[src/rtl/trend_signal_gen_if.sv]
// trend_signal_gen_if: tagged price stream in, registered price plus trend signals out.
interface trend_signal_gen_if;
   logic        valid_in;
   logic [15:0] data_in;
   logic        valid_out;
   logic [15:0] data_out;
   logic        EMA_buy;
   logic        EMA_sell;
   logic        Momentum_buy;
   logic        Momentum_sell;
   modport master(
      output valid_in, data_in,
      input  valid_out, data_out, EMA_buy, EMA_sell, Momentum_buy, Momentum_sell
   );
   modport slave(
      input  valid_in, data_in,
      output valid_out, data_out, EMA_buy, EMA_sell, Momentum_buy, Momentum_sell
   );
endinterface

[src/rtl/trend_signal_gen.sv]
// trend_signal_gen: per-stock EMA and momentum trend signals for 4 stocks, 1-cycle latency.
// Optional TREND_EMA_GATE_EN: momentum signals additionally require agreement with the EMA.
module trend_signal_gen #(
   parameter int DEPTH      = 8,
   parameter int EMA_SHIFT  = 3,
   parameter int EMA_MARGIN = 4,
   parameter int MOM_THRESH = 16
) (
   input logic               clk,
   input logic               rst,
   trend_signal_gen_if.slave bus
);
   localparam int AW = $clog2(DEPTH);
   localparam int FW = $clog2(DEPTH + 1);
   localparam logic signed [14:0] TH = 15'(MOM_THRESH);
   logic [17:0]          ema [4];
   logic [3:0]           ema_valid;
   logic [FW-1:0]        fill [4];
   logic [AW-1:0]        wptr [4];
   logic [13:0]          ring [4][DEPTH];
   logic [1:0]           s;
   logic [13:0]          p;
   logic [13:0]          ema_int;
   logic [13:0]          old;
   logic                 first;
   logic                 warm;
   logic                 ema_buy;
   logic                 ema_sell;
   logic                 mom_buy;
   logic                 mom_sell;
   logic                 gate_buy;
   logic                 gate_sell;
   logic signed [18:0]   delta;
   logic signed [18:0]   step;
   logic signed [14:0]   diff;
   logic [17:0]          ema_next;
   always_comb begin
      s        = bus.data_in[15:14];
      p        = bus.data_in[13:0];
      ema_int  = ema[s][17:4];
      first    = !ema_valid[s];
      old      = ring[s][wptr[s]];
      warm     = fill[s] == FW'(DEPTH);
      // floor shift keeps the EMA inside 0..262128 in both directions
      delta    = $signed({1'b0, p, 4'b0}) - $signed({1'b0, ema[s]});
      step     = delta >>> EMA_SHIFT;
      ema_next = first ? {p, 4'b0} : 18'($signed({1'b0, ema[s]}) + step);
      ema_buy  = !first && ({2'b0, p} > {2'b0, ema_int} + 16'(EMA_MARGIN));
      ema_sell = !first && ({2'b0, p} + 16'(EMA_MARGIN) < {2'b0, ema_int});
      diff     = $signed({1'b0, p}) - $signed({1'b0, old});
`ifdef TREND_EMA_GATE_EN
      gate_buy  = p >= ema_int;
      gate_sell = p <= ema_int;
`else
      gate_buy  = 1'b1;
      gate_sell = 1'b1;
`endif
      mom_buy  = warm && gate_buy && (diff > TH);
      mom_sell = warm && gate_sell && (diff < -TH);
   end
   always_ff @(posedge clk or posedge rst) begin
      if (rst) begin
         for (int i = 0; i < 4; i++) begin
            ema[i]  <= '0;
            fill[i] <= '0;
            wptr[i] <= '0;
         end
         ema_valid <= '0;
      end else if (bus.valid_in) begin
         ema[s]       <= ema_next;
         ema_valid[s] <= 1'b1;
         fill[s]      <= warm ? fill[s] : fill[s] + 1'b1;
         wptr[s]      <= wptr[s] + 1'b1;
      end
   end
   // history contents are only read once fill says they are valid, so no reset
   always_ff @(posedge clk) begin
      if (bus.valid_in) ring[s][wptr[s]] <= p;
   end
   always_ff @(posedge clk or posedge rst) begin
      if (rst) begin
         bus.valid_out     <= 1'b0;
         bus.data_out      <= '0;
         bus.EMA_buy       <= 1'b0;
         bus.EMA_sell      <= 1'b0;
         bus.Momentum_buy  <= 1'b0;
         bus.Momentum_sell <= 1'b0;
      end else begin
         bus.valid_out     <= bus.valid_in;
         bus.data_out      <= bus.valid_in ? bus.data_in : bus.data_out;
         bus.EMA_buy       <= bus.valid_in && ema_buy;
         bus.EMA_sell      <= bus.valid_in && ema_sell;
         bus.Momentum_buy  <= bus.valid_in && mom_buy;
         bus.Momentum_sell <= bus.valid_in && mom_sell;
      end
   end
endmodule

[src/flat_wrapper.sv]
// flat-port wrapper written by rule: the top's interface ports become plain ports
module trend_signal_gen_flat 
#(
   parameter int DEPTH      = 8,
   parameter int EMA_SHIFT  = 3,
   parameter int EMA_MARGIN = 4,
   parameter int MOM_THRESH = 16
)
  (clk, rst, bus_valid_in, bus_data_in, bus_valid_out, bus_data_out, bus_EMA_buy, bus_EMA_sell, bus_Momentum_buy, bus_Momentum_sell);
  trend_signal_gen_if bus_i ();
  input logic clk;
  input logic rst;
  input wire logic [$bits(bus_i.valid_in)-1:0] bus_valid_in;
  input wire logic [$bits(bus_i.data_in)-1:0] bus_data_in;
  output wire logic [$bits(bus_i.valid_out)-1:0] bus_valid_out;
  output wire logic [$bits(bus_i.data_out)-1:0] bus_data_out;
  output wire logic [$bits(bus_i.EMA_buy)-1:0] bus_EMA_buy;
  output wire logic [$bits(bus_i.EMA_sell)-1:0] bus_EMA_sell;
  output wire logic [$bits(bus_i.Momentum_buy)-1:0] bus_Momentum_buy;
  output wire logic [$bits(bus_i.Momentum_sell)-1:0] bus_Momentum_sell;
  assign bus_i.valid_in = bus_valid_in;
  assign bus_i.data_in = bus_data_in;
  assign bus_valid_out = bus_i.valid_out;
  assign bus_data_out = bus_i.data_out;
  assign bus_EMA_buy = bus_i.EMA_buy;
  assign bus_EMA_sell = bus_i.EMA_sell;
  assign bus_Momentum_buy = bus_i.Momentum_buy;
  assign bus_Momentum_sell = bus_i.Momentum_sell;
  trend_signal_gen #(.DEPTH(DEPTH), .EMA_SHIFT(EMA_SHIFT), .EMA_MARGIN(EMA_MARGIN), .MOM_THRESH(MOM_THRESH)) u_core (.clk(clk), .rst(rst), .bus(bus_i));
endmodule
[config.mk]
export PLATFORM = asap7
export DESIGN_NAME = trend_signal_gen_flat
export DESIGN_NICKNAME = d
export VERILOG_FILES = /design/src/rtl/trend_signal_gen_if.sv /design/src/rtl/trend_signal_gen.sv /design/src/flat_wrapper.sv
export SDC_FILE = /design/constraint.sdc
export NUM_CORES = 1
export LEC_CHECK = 0
export ABC_CLOCK_PERIOD_IN_PS = 495
export BUFFER_PORTS_ARGS = -buffer_cell BUFx2_ASAP7_75t_R
export CAP_MARGIN = 5
export CORE_ASPECT_RATIO = 0.5
export CORE_MARGIN = 1
export CORE_UTILIZATION = 57
export CORNER = BC
export DETAILED_ROUTE_END_ITERATION = 10
export GPL_TIMING_DRIVEN = 0
export PLACE_DENSITY_LB_ADDON = 0.08
export SLEW_MARGIN = 10
export SYNTH_ARGS = -nofsm -noshare
export SYNTH_HDL_FRONTEND = slang
export SYNTH_SLANG_ARGS = --single-unit
[constraint.sdc]
# times in ps, capacitances in fF
create_clock -name clk -period 495 [get_ports clk]
set_clock_uncertainty 20 [all_clocks]
set_input_delay 74.25 -clock clk [delete_from_list [all_inputs] [get_ports clk]]
set_output_delay 74.25 -clock clk [all_outputs]
set_load 5 [all_outputs]
# [Word level (Yosys, flattened, before mapping)]
# Memories as Yosys holds them, arrays and structs flattened.
# Cells that the tools add are included.
[totals] out_inout_bits=21 romBits=0 input_bits=19 ff_bits=125 mem_count=1 latch_bits=0 ramBits=448 elab_cells=83
[classes] muxes=31 add_sub_neg=7 n_lt_le_gt_ge=10 shift=0 div_mod_pow=0 eq_ne=1 n_bitwise=3 n_mul=0 reduce_logical=11
[mem_list] memory="u_core.ring" words=4 word_bits=112 read_ports=1 rd_clocked_by_memory_dff=0 write_ports=1 line="trend_signal_gen.sv:20" source="logic [13:0] ring [4][DEPTH];"
[op_table] operator="112-bit two-way mux" n=1
[op_table] operator="72-bit bitwise mux" n=1
[op_table] operator="18-bit two-way mux" n=4
[op_table] operator="14-bit binary-select mux with 3-bit select" n=1
[op_table] operator="14-bit demux with 3-bit select" n=1
[op_table] operator="14-bit two-way mux" n=3
[op_table] operator="18-bit binary-select mux with 2-bit select" n=1
[op_table] operator="18-bit demux with 2-bit select" n=1
[op_table] operator="14-bit by 3-bit adder with 15-bit output (second input constant)" n=2
[op_table] operator="18-bit by 18-bit subtractor with 19-bit output" n=1
[op_table] operator="18-bit by 16-bit adder with 18-bit output" n=1
[op_table] operator="16-bit bitwise mux" n=1
[op_table] operator="14-bit by 16-bit > comparator with 1-bit output" n=1
[op_table] operator="16-bit by 14-bit less-than comparator with 1-bit output" n=1
[op_table] operator="4-bit two-way mux" n=4
[op_table] operator="15-bit by 6-bit > comparator with 1-bit output (second input constant)" n=1
[op_table] operator="15-bit by 5-bit less-than comparator with 1-bit output (second input constant)" n=1
[op_table] operator="14-bit by 14-bit subtractor with 15-bit output" n=1
[op_table] operator="12-bit bitwise mux" n=1
[op_table] operator="1-bit logical AND" n=11
[op_table] operator="3-bit two-way mux" n=3
[op_table] operator="4-bit binary-select mux with 2-bit select" n=1
[op_table] operator="4-bit demux with 2-bit select" n=1
[op_table] operator="3-bit binary-select mux with 2-bit select" n=1
[op_table] operator="16 further kinds" n=18

# [Logic depth before layout (Yosys ltp)]
# Gate-level depths: netlist of run 1.
[logic_depth] word_depth=12 ltp_mapped=21 mapped_depth_nobuf=18

# [Worst setup path after synthesis of run 1]
# Ideal clock, no wire load.
[synth_timing] path_type="input port to flip-flop" start="input port bus_data_in[14]" end="register u_core.ema[70] in the netlist's numbering" arrival_time_ps=504.5 setup_ps=5.2 slack_ps=-34.8 stages=20 path_cell_list="BUFx6f BUFx12f BUFx6f OA211x2 AO21x2 OR4x1 INVx1 FAx1 XNOR2x2 AOI22x1 MAJx2 MAJx2 MAJx2 MAJx2 OA211x2 OA21x2 OA211x2 OR3x1 AO21x1 OA21x2"
[synth_between] elab_chain_cells=8
[synth_lines] element="start: declaration" line="flat_wrapper.sv:14" source="input wire logic [$bits(bus_i.data_in)-1:0] bus_data_in;"
[synth_lines] element="2-bit inverter with 3-bit output (not written as such)" line="trend_signal_gen.sv:45, trend_signal_gen.sv:47, trend_signal_gen.sv:70"
[synth_lines] element="18-bit binary-select mux with 2-bit select" line="trend_signal_gen.sv:45, trend_signal_gen.sv:47"
[synth_lines] element="18-bit two-way mux (not written as such) (2 in series)" line="trend_signal_gen.sv:45, trend_signal_gen.sv:47"
[synth_lines] element="18-bit by 18-bit subtractor with 19-bit output" line="trend_signal_gen.sv:45" source="delta = $signed({1'b0, p, 4'b0}) - $signed({1'b0, ema[s]});"
[synth_lines] element="18-bit by 16-bit adder with 18-bit output" line="trend_signal_gen.sv:47" source="ema_next = first ? {p, 4'b0} : 18'($signed({1'b0, ema[s]}) + step);"
[synth_lines] element="18-bit two-way mux" line="trend_signal_gen.sv:47"
[synth_lines] element="72-bit bitwise mux (*)" line="trend_signal_gen.sv:70" source="ema[s] <= ema_next;"
[synth_lines] element="end signal: indexed assignment" line="trend_signal_gen.sv:70"
[synth_lines] element="end: declaration" line="trend_signal_gen.sv:16" source="logic [17:0] ema [4];"
# Mark *: on every way between the ends. The rest lies on a longest branch, timed or not. The select of a mux whose other input is x is not followed.
# A chain may end at the register's enable or synchronous reset.

# [Worst setup path in the final report of run 1]
[layout_timing] start="input port bus_data_in[15]" end="memory u_core.ring[3][21] in the netlist's numbering"
[layout_between] elab_chain_cells=10
[layout_lines] element="2-bit inverter with 3-bit output (not written as such)" line="trend_signal_gen.sv:78" source="if (bus.valid_in) ring[s][wptr[s]] <= p;"
[layout_lines] element="3-bit binary-select mux with 2-bit select" line="trend_signal_gen.sv:78"
[layout_lines] element="3-bit two-way mux (not written as such) (2 in series)" line="trend_signal_gen.sv:78"
[layout_lines] element="3-bit inverter with 4-bit output (not written as such)" line="trend_signal_gen.sv:78"
[layout_lines] element="4-bit greater-or-equal comparator (not written as such) or 4-bit by 1-bit less-than comparator with 1-bit output (tied branches)" line="trend_signal_gen.sv:78"
[layout_lines] element="1-bit logical AND (not written as such)" line="trend_signal_gen.sv:78"
[layout_lines] element="14-bit two-way mux (not written as such)" line="trend_signal_gen.sv:78"
[layout_lines] element="14-bit demux with 3-bit select" line="trend_signal_gen.sv:78"
[layout_lines] element="112-bit two-way mux (not written as such)" line="trend_signal_gen.sv:78"
[layout_lines] element="end: declaration" line="trend_signal_gen.sv:20"
# Several ways; a longest one is shown, not always the timed one. The select of a mux whose other input is x is not followed.

==> results of run 1 <==
[path summary, 6_finish.rpt]
kind	start	to	slack, ps	cells after the start
max	bus_data_in[15]	u_core.ring[3][21]	-2	17
min	rst	u_core.ema[54]	5	4
max reg2reg	u_core.ema[36]	u_core.ema[70]	4	18
min reg2reg	u_core.wptr[6]	u_core.wptr[6]	18	1
max in group asynchronous	rst	u_core.wptr[4]	348	6
min in group clk	bus_valid_in	u_core.bus.valid_out	6	4
[logic make-up after synthesis]
kind of cell             count (synthesis)  synth area share, %
AO/OA/AOI/OAI                         1199                 27.8
flip-flops                             573                 38.7
buffers and inverters                  631                 8.21
AND/OR/NAND/NOR                       1122                 21.6
XOR/XNOR                                81                 2.84
other                                    1              0.00950
adder cells (fa/ha/maj)                 29                0.843
[cell usage after synthesis, types with 8 or more instances]
| master | count | area, um^2 |
|---|---|---|
| NOR2x1 | 131 | 11.5 |
| NAND2x1 | 652 | 57.0 |
| AO33x2 | 10 | 1.46 |
| OR2x2 | 66 | 5.77 |
| BUFx2 | 284 | 20.7 |
| AO21x1 | 276 | 24.1 |
| DFFASRHQNx1 | 125 | 47.4 |
| AND3x1 | 55 | 4.81 |
| DFFHQNx1 | 448 | 131 |
| OR4x1 | 53 | 5.41 |
| BUFx3 | 24 | 2.10 |
| AO221x1 | 26 | 3.79 |
| INVx1 | 314 | 13.7 |
| MAJx2 | 28 | 3.67 |
| OR3x1 | 96 | 8.40 |
| AO22x1 | 10 | 1.31 |
| AOI21x1 | 18 | 2.10 |
| AND2x2 | 57 | 4.99 |
| OAI21x1 | 33 | 3.85 |
| OA31x2 | 8 | 1.75 |
| XNOR2x2 | 68 | 10.9 |
| AO211x2 | 8 | 1.87 |
| OA21x2 | 524 | 53.5 |
| OA211x2 | 256 | 29.9 |
[state kept, by name, summed over array words and instances (netlist names)]
| name | count |
|---|---|
| u_core.ema | 72 |
| u_core.bus.EMA_buy | 1 |
| u_core.ema_valid | 4 |
| u_core.bus.EMA_sell | 1 |
| u_core.fill | 16 |
| u_core.bus.Momentum_sell | 1 |
| u_core.bus.data_out | 16 |
| u_core.ring | 448 |
| u_core.wptr | 12 |
| u_core.bus.valid_out | 1 |
| u_core.bus.Momentum_buy | 1 |
[worst max-delay path, cell delays in order]
cell,delay [ps]
BUFx2,13
BUFx2,27
BUFx2,34
BUFx2,33
BUFx3,30
BUFx2,27
BUFx2,27
BUFx2,31
BUFx2,34
AND2x2,31
NAND2x1,15
BUFx3,26
OR3x1,26
BUFx3,23
BUFx2,33
NAND2x1,13
OA21x2,17
[cell type report]
type,instances,area [um^2],area share (%)
well taps,186,5.42,1.11
flip-flops and latches,573,178,36.3
clock buffers,40,12.2,2.48
clock inverters,10,1.91,0.390
plain buffers,312,24.1,4.91
multi-input cells,2431,245,49.9
repair buffers,57,4.87,0.993
inverters,316,13.9,2.83
tie cells,125,5.47,1.12
[power by group]
| part | total, mW | internal (mW) | leakage, nW | switching [mW] |
|---|---|---|---|---|
| sequential | 3.65 | 3.11 | 78.0 | 0.540 |
| clock | 1.41 | 0.735 | 13.4 | 0.670 |
| combinational | 4.09 | 2.32 | 209 | 1.77 |
[through the flow]
| stage | hold slack [ps] | worst slack, ps | cells |
|---|---|---|---|
| floorplan | 16.8 | -29.3 | 3760 |
| global placement | 18.0 | -102 | 3981 |
| detailed placement | 18.0 | -102 | 3983 |
| CTS | 1.00 | 0.0840 | 4039 |
| global route | 1.29 | -4.78 | 4050 |
| finish | 4.87 | -2.28 | 4050 |
[layer usage]
layer | track usage, % | wire length, um | vias up
M7 | 0 | 0 | -
M6 | 0.157 | 58 | 0
M5 | 2.64 | 339 | 21
M4 | 7.40 | 2380 | 273
M3 | 34.7 | 6450 | 3140
M2 | 40.5 | 4780 | 19900
M1 | - | - | 12500
[timing repair]
action                                  CTS  global route
endpoints found under the setup margin  114           195
setup buffers                             2            13
resized for setup                         2            10
pin swaps                                 2            14
endpoints found under the hold margin    37             0
gates cloned                              0             0
hold buffers                              5             0
==> summary.txt, run 1 <==
Run status: finished, violations left
Failing checks: setup timing
Placer Congestion: 0.677
Commonest cells after routing, fill and taps aside: 651 x NAND2x1, 524 x OA21x2, 448 x DFFHQNx1
Synth Instances: 3636
Post-synthesis cell type count: 46
Clock Sinks: 573
WP data required: 546 ps
Reg clk slew, reported paths: 17 ps
Post-Syn Area: 460 um^2
Nets: 3863
Tcrit/Tclk final: 100%
Core area: 802 um^2
Power density over the cells: 18600 nW/um^2
Yosys warns: 1
I/O Buffers: 35
Slew HR: 64.3%
Post-DRT Antenna Nets: 0
Commonest non-fill, non-tap cell in the layout: NAND2x1
Row cnt: 74
Vias per std cell: 8.83
Worst hold path type: input pin to async pin
Filler Cell Count: 4385
Ys async rst share: 21.8%
TritonCTS clock tree: done
Max Freq: 2010 MHz
Initial DRT Pass Iterations: 4
Final hold violation count: 0
Largest net degree at the start of global routing: 49
Post-DP Area: 475 um^2
Leak Pwr: 301 nW
Synth Flop Type: DFFHQNx1
H-tree levels: 1
Overall Power: 9.14 mW
Latest clock arrival within the worst-skew pair: 87 ps
Share of cells above drive strength 1: 38.1%
Global route overflow: 0
RSZ-0062 raised after global routing: yes
First-pass GRT wire length: 19300 um
Max rail drop VDD: 5.30 mV
Sequential share of the synthesized area: 38.7%
TritonCTS Buffers: 27
Final WS setup: -2.28 ps
Crit path launch type: input pin
Critical path arrival: 548 ps
Syn avg cell area: 0.127 um^2
Tot GR Track Use: 17.5%
Max-slew violation count: 0
Antenna cell count: 0
Max-cap viol count: 0
DIE HEIGHT: 22.1 um
Root Buffer: BUFx8
Area delta synth->final: 6.56%
Starting density of the core: 57.4%
Post-layout instance area: 490 um^2
FF+latch count, synth: 573
Final Util: 61.2%
CP Capture Type: flip-flop
Vias: 35800
Clock Path Buffers: 3
Largest fanout on the critical path: 10
Tmin final: 497 ps
Slew @ Worst Pin: 114 ps
Drc violations: 0
Fin Setup TNS: -11.3 ps
Post-detail-place hpwl: 10700 um
CP Class: input pin to flip-flop
Die W: 42.2 um
DR iter-0 viols: 919
Final WL: 14000 um
Full die area: 932 um^2
Final setup viols: 10
Io pins: 40
Detailed-route wire length per cell: 3.46 um
Vias in the first global route: 29600
(Power assumes the default switching activity.)
==> run 2: changes to the inputs <==
- HOLD_SLACK_MARGIN: default -> 15.0
==> run 2 against run 1 <==
Net effect: the run still ends with setup timing unresolved; core utilization rose by 0.13 points; flip-flop and latch count did not move; count of clock-buffer cells in the layout did not move; final cell count rose by 0.35%; die area did not move; combinational power barely moved; register-to-register slack barely moved; first-iteration DRC count rose by 7.2%; hold slack improved by 13 ps; power barely moved; maximum frequency barely moved; largest power group unchanged.
==> summary.txt, run 2 (synthesis results as in run 1) <==
Area delta synth->final: 6.78%
Die W: 42.2 um (unchanged)
Max-slew violation count: 0 (unchanged)
Detailed-route wire length per cell: 3.46 um (about the same)
Post-DRT Antenna Nets: 0 (unchanged)
Worst hold path type: input pin to async pin
Vias per std cell: 8.80 (-0.36%)
Final Util: 61.3% (+0.13 points)
Cells on worst reg2reg path: 18 (unchanged)
Final hold violation count: 0 (unchanged)
Antenna cell count: 0 (unchanged)
CP Capture Type: flip-flop
Max-cap viol count: 0 (unchanged)
Grt M4 use: 7.55% (+0.15 points)
Slew @ Worst Pin: 97.6 ps (-16.5 ps)
Run status: finished, violations left
Vias in the first global route: 29700 (+0.34%)
H-tree levels: 1 (unchanged)
I/O Buffers: 35 (unchanged)
Post-detail-place hpwl: 10700 um (unchanged)
Clock Path Buffers: 3 (unchanged)
Tcrit/Tclk final: 100% (about the same)
Max FFs per register: 448 (unchanged)
Tot GR Track Use: 17.5% (+0.034 points)
RSZ-0062 raised after global routing: yes
Row cnt: 74 (unchanged)
Post-layout instance area: 491 um^2 (+0.21%)
Vias: 35800 (-0.017%)
CP top delay family: compound AO/OA/AOI/OAI gates
Commonest non-fill, non-tap cell in the layout: NAND2x1
Leak Pwr: 301 nW (+0.20%)
Post-DP Area: 475 um^2 (unchanged)
Tmin final: 497 ps (+0.0676 ps)
CP Class: input pin to flip-flop
WP depth: 19 (+2)
Drc violations: 0 (unchanged)
Io pins: 40 (unchanged)
Full die area: 932 um^2 (unchanged)
Crit path buffers/inverters: 4 (-8)
Power density over the cells: 18600 nW/um^2 (-0.15%)
Final WS setup: -2.34 ps (-0.0676 ps)
Latest clock arrival within the worst-skew pair: 86 ps (about the same)
M2 Track Usage GR: 40.4% (-0.13 points)
Crit Reg-Reg Startpoint: u_core.ema[36]
Largest fanout on the critical path: 10 (unchanged)
Global route overflow: 0 (unchanged)
DIE HEIGHT: 22.1 um (unchanged)
Filler Cell Count: 4381 (-0.091%)
First-pass GRT wire length: 19300 um (+0.18%)
Starting density of the core: 57.4% (unchanged)
CP peak stage delay: 38 ps (+5 ps)
Placed insts: 3983 (unchanged)
Max Freq: 2010 MHz (about the same)
Crit-path cells: BUFx2, BUFx2, BUFx2, AO21x2, OR4x1, INVx1, FAx1, XNOR2x2, AOI22x1, MAJx2, MAJx2, MAJx2, MAJx2, OA211x2, OA21x2, OA211x2, OR3x1, AO21x2, OA21x2
Slew HR: 69.5% (+5.2 points)
DR iter-0 viols: 985 (+7.2%)
Crit-path most repeated cell: MAJx2
Root Buffer: BUFx8
WP data required: 547 ps (about the same)
Clock Sinks: 573 (unchanged)
Max rail drop VDD: 5.32 mV (+0.44%)
Commonest cells after routing, fill and taps aside: 651 x NAND2x1, 524 x OA21x2, 448 x DFFHQNx1
Reg clk slew, reported paths: 18 ps (about the same)
Critical Path Source: bus_data_in[15]
Share of cells above drive strength 1: 38.3% (+0.22 points)
Grt peak-use layer: M2
Nets: 3877 (+0.36%)
Worst path slowest cell: FAx1
Largest net degree at the start of global routing: 49 (unchanged)
Final WL: 14100 um (+0.38%)
Crit path launch type: input pin
TritonCTS clock tree: done
Overall Power: 9.14 mW (about the same)
TritonCTS Buffers: 27 (unchanged)
M3 GRT Util: 34.8% (+0.14 points)
Non-Filler Instances: 4064 (+0.35%)
Placer Congestion: 0.677 (unchanged)
Initial DRT Pass Iterations: 6 (+2)
Critical path arrival: 549 ps (about the same)
Core area: 802 um^2 (unchanged)
Failing checks: setup timing
Final setup viols: 5 (-5)
[run 2: cell types whose count changed in the layout (fill, tap and decap cells not counted), sizes merged]
cell	previous run	this run
BUF	409	423
[run 2: path summary, 6_finish.rpt]
kind	endpoint	slack (ps)
worst max-delay path	u_core.ema[70]	-2
worst min-delay path	u_core.bus.data_out[2]	18
worst max register to register	u_core.ema[70]	3
worst min register to register	u_core.wptr[6]	18
max in group asynchronous	u_core.wptr[4]	350
min in group clk	u_core.wptr[6]	18
[run 2: metrics by stage]
stage / worst slack, ps / TNS [ps] / hold slack, ps
floorplan: -29.3 / -485 / 16.8
finish: -2.34 / -4.50 / 17.7
detailed placement: -102 / -32697 / 18.0
global placement: -102 / -32584 / 18.0
global route: -4.78 / -5.63 / 16.7
CTS: 0.0840 / 0 / 15.2
[run 2: cell type report]
| cell class | count | area, um^2 | area share (%) |
|---|---|---|---|
| multi-input combinational | 2431 | 245 | 49.8 |
| sequential | 573 | 178 | 36.2 |
| buffer | 312 | 24.1 | 4.90 |
| inverter | 316 | 13.9 | 2.83 |
| clock buffer | 40 | 12.2 | 2.47 |
| timing repair buffer | 71 | 5.89 | 1.20 |
| tie | 125 | 5.47 | 1.11 |
| tap | 186 | 5.42 | 1.10 |
| clock inverter | 10 | 1.91 | 0.389 |
[run 2: tightest hold or removal path: cells and delay by family]
family                 cells  cell delay [ps]
buffers and inverters      5               63
[run 2: layer usage]
metal | wire length (um) | part of all wire (%)
M7 | 0 | 0
M2 | 4780 | 34
M5 | 333 | 2.4
M4 | 2410 | 17
M3 | 6490 | 46
M6 | 51 | 0.36
[run 2: where the power goes]
part,internal [mW],switching [mW],leakage [nW]
Clock,0.736,0.672,13.4
Combinational,2.32,1.77,210
Sequential,3.11,0.540,78.0
[run 2: what timing repair did]
item                                    in CTS  in global routing
gates resized for setup                      2                 10
endpoints found under the setup margin     114                195
setup buffers                                2                 13
hold buffers                                19                  0
hold endpoints to repair                    50                  0
pin swaps                                    2                 14
==> run 3: changes to the inputs <==
- ABC_AREA: default -> 1
- SLEW_MARGIN: 10 -> 25
==> run 3 against run 2 <==
Net effect: largest cell class unchanged; non-clock buffer count down 97; maximum frequency up 1.4%; die area shrank 0.36%; core utilization rose by 0.19 points; global-route usage shrank 0.44 points; power is 3.9% lower; flip-flop and latch count unchanged; via count is 3.8% lower; highest routed layer unchanged; the flow now finishes without violations; wire length decreased by 4.4%; first-iteration DRC count decreased by 34%; combinational power barely moved.
==> summary.txt, run 3 <==
Run status: complete, no violations
Max FFs per register: 448 (unchanged)
Leak Pwr: 278 nW (-7.9%)
Largest fanout on the critical path: 10 (unchanged)
Vias per std cell: 8.41 (-4.5%)
Hold Buf Count CTS: 21 (+2)
Final setup viols: 0 (-5)
DIE HEIGHT: 22.1 um (-0.18%)
Tot GR Track Use: 17.1% (-0.44 points)
XOR/XNOR Fraction of Synth Area: 2.67% (-0.17 points)
Synth Instances: 3678 (+1.2%)
Max Freq: 2040 MHz (+1.4%)
Final Util: 61.5% (+0.19 points)
Post-detail-place hpwl: 9850 um (-8.0%)
Antenna cell count: 0 (unchanged)
Post-synthesis cell type count: 45 (-2.2%)
Cell taking the most area after synthesis: DFFHQNx1
Synth Flop Type: DFFHQNx1
Drc violations: 0 (unchanged)
Post-Syn Area: 458 um^2 (-0.38%)
Clock Path Buffers: 3 (unchanged)
H-tree levels: 1 (unchanged)
Yosys top cell area share: 28.5% (+0.11 points)
Commonest cells post-synth: 627 x NOR2x1, 483 x INVx1, 448 x DFFHQNx1
Area share of and/or/nand/nor cells after synthesis: 23.3% (+1.7 points)
Die W: 42.1 um (-0.18%)
Routed wl M4: 2130 um (-12%)
Crit Reg-Reg Startpoint: u_core.wptr[1]
End point of the critical path: u_core.bus.Momentum_buy
R2r setup slk: 32 ps (+30 ps)
Slew @ Worst Pin: 117 ps (+19.0 ps)
Post-CTS setup buffers: 0 (-2)
Crit path launch type: input pin
Sequential share of the synthesized area: 38.8% (+0.15 points)
Max rail drop VDD: 6.22 mV (+17%)
Io pins: 40 (unchanged)
Post-synthesis adder-cell area fraction: 0.302% (-0.54 points)
I/O Buffers: 35 (unchanged)
TritonCTS Buffers: 26 (-3.7%)
Syn avg cell area: 0.125 um^2 (-1.5%)
Yosys warns: 1 (unchanged)
Cells on worst reg2reg path: 20 (+2)
Row cnt: 73 (-1.4%)
Final WS setup: 4.41 ps (+6.75 ps)
Latest clock arrival within the worst-skew pair: 84 ps (-2 ps)
Root Buffer: BUFx8
Commonest cells after routing, fill and taps aside: 627 x NOR2x1, 482 x INVx1, 448 x DFFHQNx1
Critical Path Source: bus_data_in[15]
Max-cap viol count: 0 (unchanged)
First-pass GRT wire length: 18800 um (-2.9%)
Seq pwr share: 39.6% (-0.3 points)
Largest family of logic cells by synthesized area: compound AO/OA/AOI/OAI gates
WP data required: 537 ps (-10 ps)
Final WL: 13400 um (-4.4%)
Post-DRT Antenna Nets: 0 (unchanged)
Filler Cell Count: 4367 (-0.32%)
Reg clk slew, reported paths: 21 ps (+3 ps)
Net Sw Power: 3.29 mW (+10%)
Ys async rst share: 21.8% (unchanged)
CP Capture Type: flip-flop
Nets: 3909 (+0.83%)
Internal Power: 5.49 mW (-11%)
Worst hold path type: input pin to flip-flop
Comb power frac: 46.3% (+1.6 points)
Share of cells above drive strength 1: 19.2% (-19 points)
Tcrit/Tclk final: 99.1% (-1.4 points)
Tmin final: 491 ps (-6.75 ps)
Post-place setup slack: -52.0 ps (+50.1 ps)
DR iter-0 viols: 651 (-34%)
Final hold violation count: 0 (unchanged)
Slew HR: 63.6% (-5.9 points)
Post-route M2 wirelength: 4980 um (+4.2%)
Overall Power: 8.78 mW (-3.9%)
Max-slew violation count: 0 (unchanged)
Initial DRT Pass Iterations: 6 (unchanged)
CP Class: input pin to flip-flop
Synth area leaders: DFFHQNx1 28%, NOR2x1 12%, DFFASRHQNx1 10%
Vias: 34400 (-3.8%)
Complex-gate fraction of the synthesized area: 26.4% (-1.4 points)
Fin Setup TNS: 0 ps (+4.50 ps)
Post-cts gate resize count: 0 (-2)
Switching Fraction: 37.5% (+4.9 points)
Global route overflow: 0 (unchanged)
FF+latch count, synth: 573 (unchanged)
Vias in the first global route: 29000 (-2.3%)
Placer Congestion: 0.662 (-2.2%)
Most frequent cell after synthesis: NOR2x1
M3 Wirelength: 6090 um (-6.2%)
Core area: 790 um^2 (-1.5%)
Clock Power Share: 14.1% (-1.3 points)
Detailed-route wire length per cell: 3.29 um (-5.1%)
RR Endpoint: u_core.bus.Momentum_buy
Largest net degree at the start of global routing: 47 (-4.1%)
TritonCTS clock tree: done
RSZ-0062 raised after global routing: no
Area delta synth->final: 5.93%
Clock Sinks: 573 (unchanged)
Full die area: 929 um^2 (-0.36%)
Critical path arrival: 533 ps (-17 ps)
Power density over the cells: 18100 nW/um^2 (-2.8%)
Commonest non-fill, non-tap cell in the layout: NOR2x1
Starting density of the core: 58.0% (+0.64 points)
## run 3: cell types whose count changed in the layout (fill, tap and decap cells not counted), moves of 54 or more
cell	previous run	this run
OA211x2	256	6
AOI21x1	18	150
INVx1	313	482
AO21x1	272	441
AO22x1	9	102
NAND2x1	651	343
BUFx2	327	258
OAI21x1	33	114
NOR2x1	130	627
XNOR2x2	68	14
OR3x1	96	9
OA21x2	524	187
## run 3: worst min path at each step
stage | from | to | slack, ps | depth (start not counted)
2_1_floorplan | u_core.ema_valid[0] | u_core.ema_valid[0] | 17 | 1
3_3_place_gp | u_core.ema_valid[0] | u_core.ema_valid[0] | 19 | 1
3_5_place_dp | u_core.ema_valid[2] | u_core.ema_valid[2] | 19 | 1
4_1_cts | bus_data_in[4] | u_core.bus.data_out[4] | 15 | 3
5_1_grt | bus_data_in[4] | u_core.bus.data_out[4] | 15 | 3
6_report | bus_data_in[4] | u_core.bus.data_out[4] | 15 | 3
## run 3: critical path, stage by stage
cell and delay, ps:
BUFx2 12, BUFx6f 15, INVx5 15, NOR2x2 28
AOI22x1 24, NAND2x2 24, NAND2x2 41, INVx3 23
BUFx6f 25, OAI21x1 14, NAND3x1 12, AO21x1 23
AOI21x1 20, NOR2x1 25, NAND2x1 17, AOI21x1 13
OAI21x1 19, NAND2x1 10, XOR2x2 27, INVx1 9
NAND3x1 11, NOR2x1 11, AOI21x1 9
## run 3: routing by layer
layer | track usage [%] | vias up | share of wire, %
M1 | - | 12100 | -
M2 | 42.5 | 19200 | 37
M3 | 32.8 | 2819 | 45
M4 | 6.28 | 189 | 16
M5 | 1.85 | 10 | 1.8
M6 | 0 | 0 | 0.074
M7 | 0 | - | 0
## run 3: stage by stage
step           instance area (um^2)  cells  hold WS, ps
2_1_floorplan                   464   3802         17.5
3_3_place_gp                    472   4020         18.6
3_5_place_dp                    473   4023         18.5
4_1_cts                         486   4091         15.2
5_1_grt                         486   4091         15.3
6_report                        486   4091         15.3
## run 3: area by class of cell
cell class	count	area (um^2)	share of cell area, %
Timing Repair Buffer	59	5.04	1.04
Clock inverter	10	1.17	0.240
Tie cell	125	5.47	1.13
Buffer	227	17.3	3.57
Inverter	492	21.8	4.48
Tap cell	183	5.34	1.10
Sequential cell	573	178	36.7
Multi-Input combinational cell	2385	241	49.7
Clock buffer	37	10.2	2.09
## run 3: logic make-up (layout without fill, tap and decap cells)
| family | after synthesis | count (layout) |
|---|---|---|
| compound gates | 1124 | 1124 |
| other cells | 1 | 125 |
| flops | 573 | 573 |
| buf+inv | 719 | 825 |
| xor+xnor | 76 | 76 |
| fa+ha+maj | 10 | 10 |
| simple gates | 1175 | 1175 |
## run 3: power groups by stage
stage	clock network [mW]	logic [mW]	registers (mW)
3_5_place_dp	0	4.00	3.55
6_report	1.24	4.07	3.48
4_1_cts	1.23	4.02	3.48
2_1_floorplan	0	3.57	3.51
5_1_grt	1.27	4.20	3.51
3_3_place_gp	0	3.96	3.55
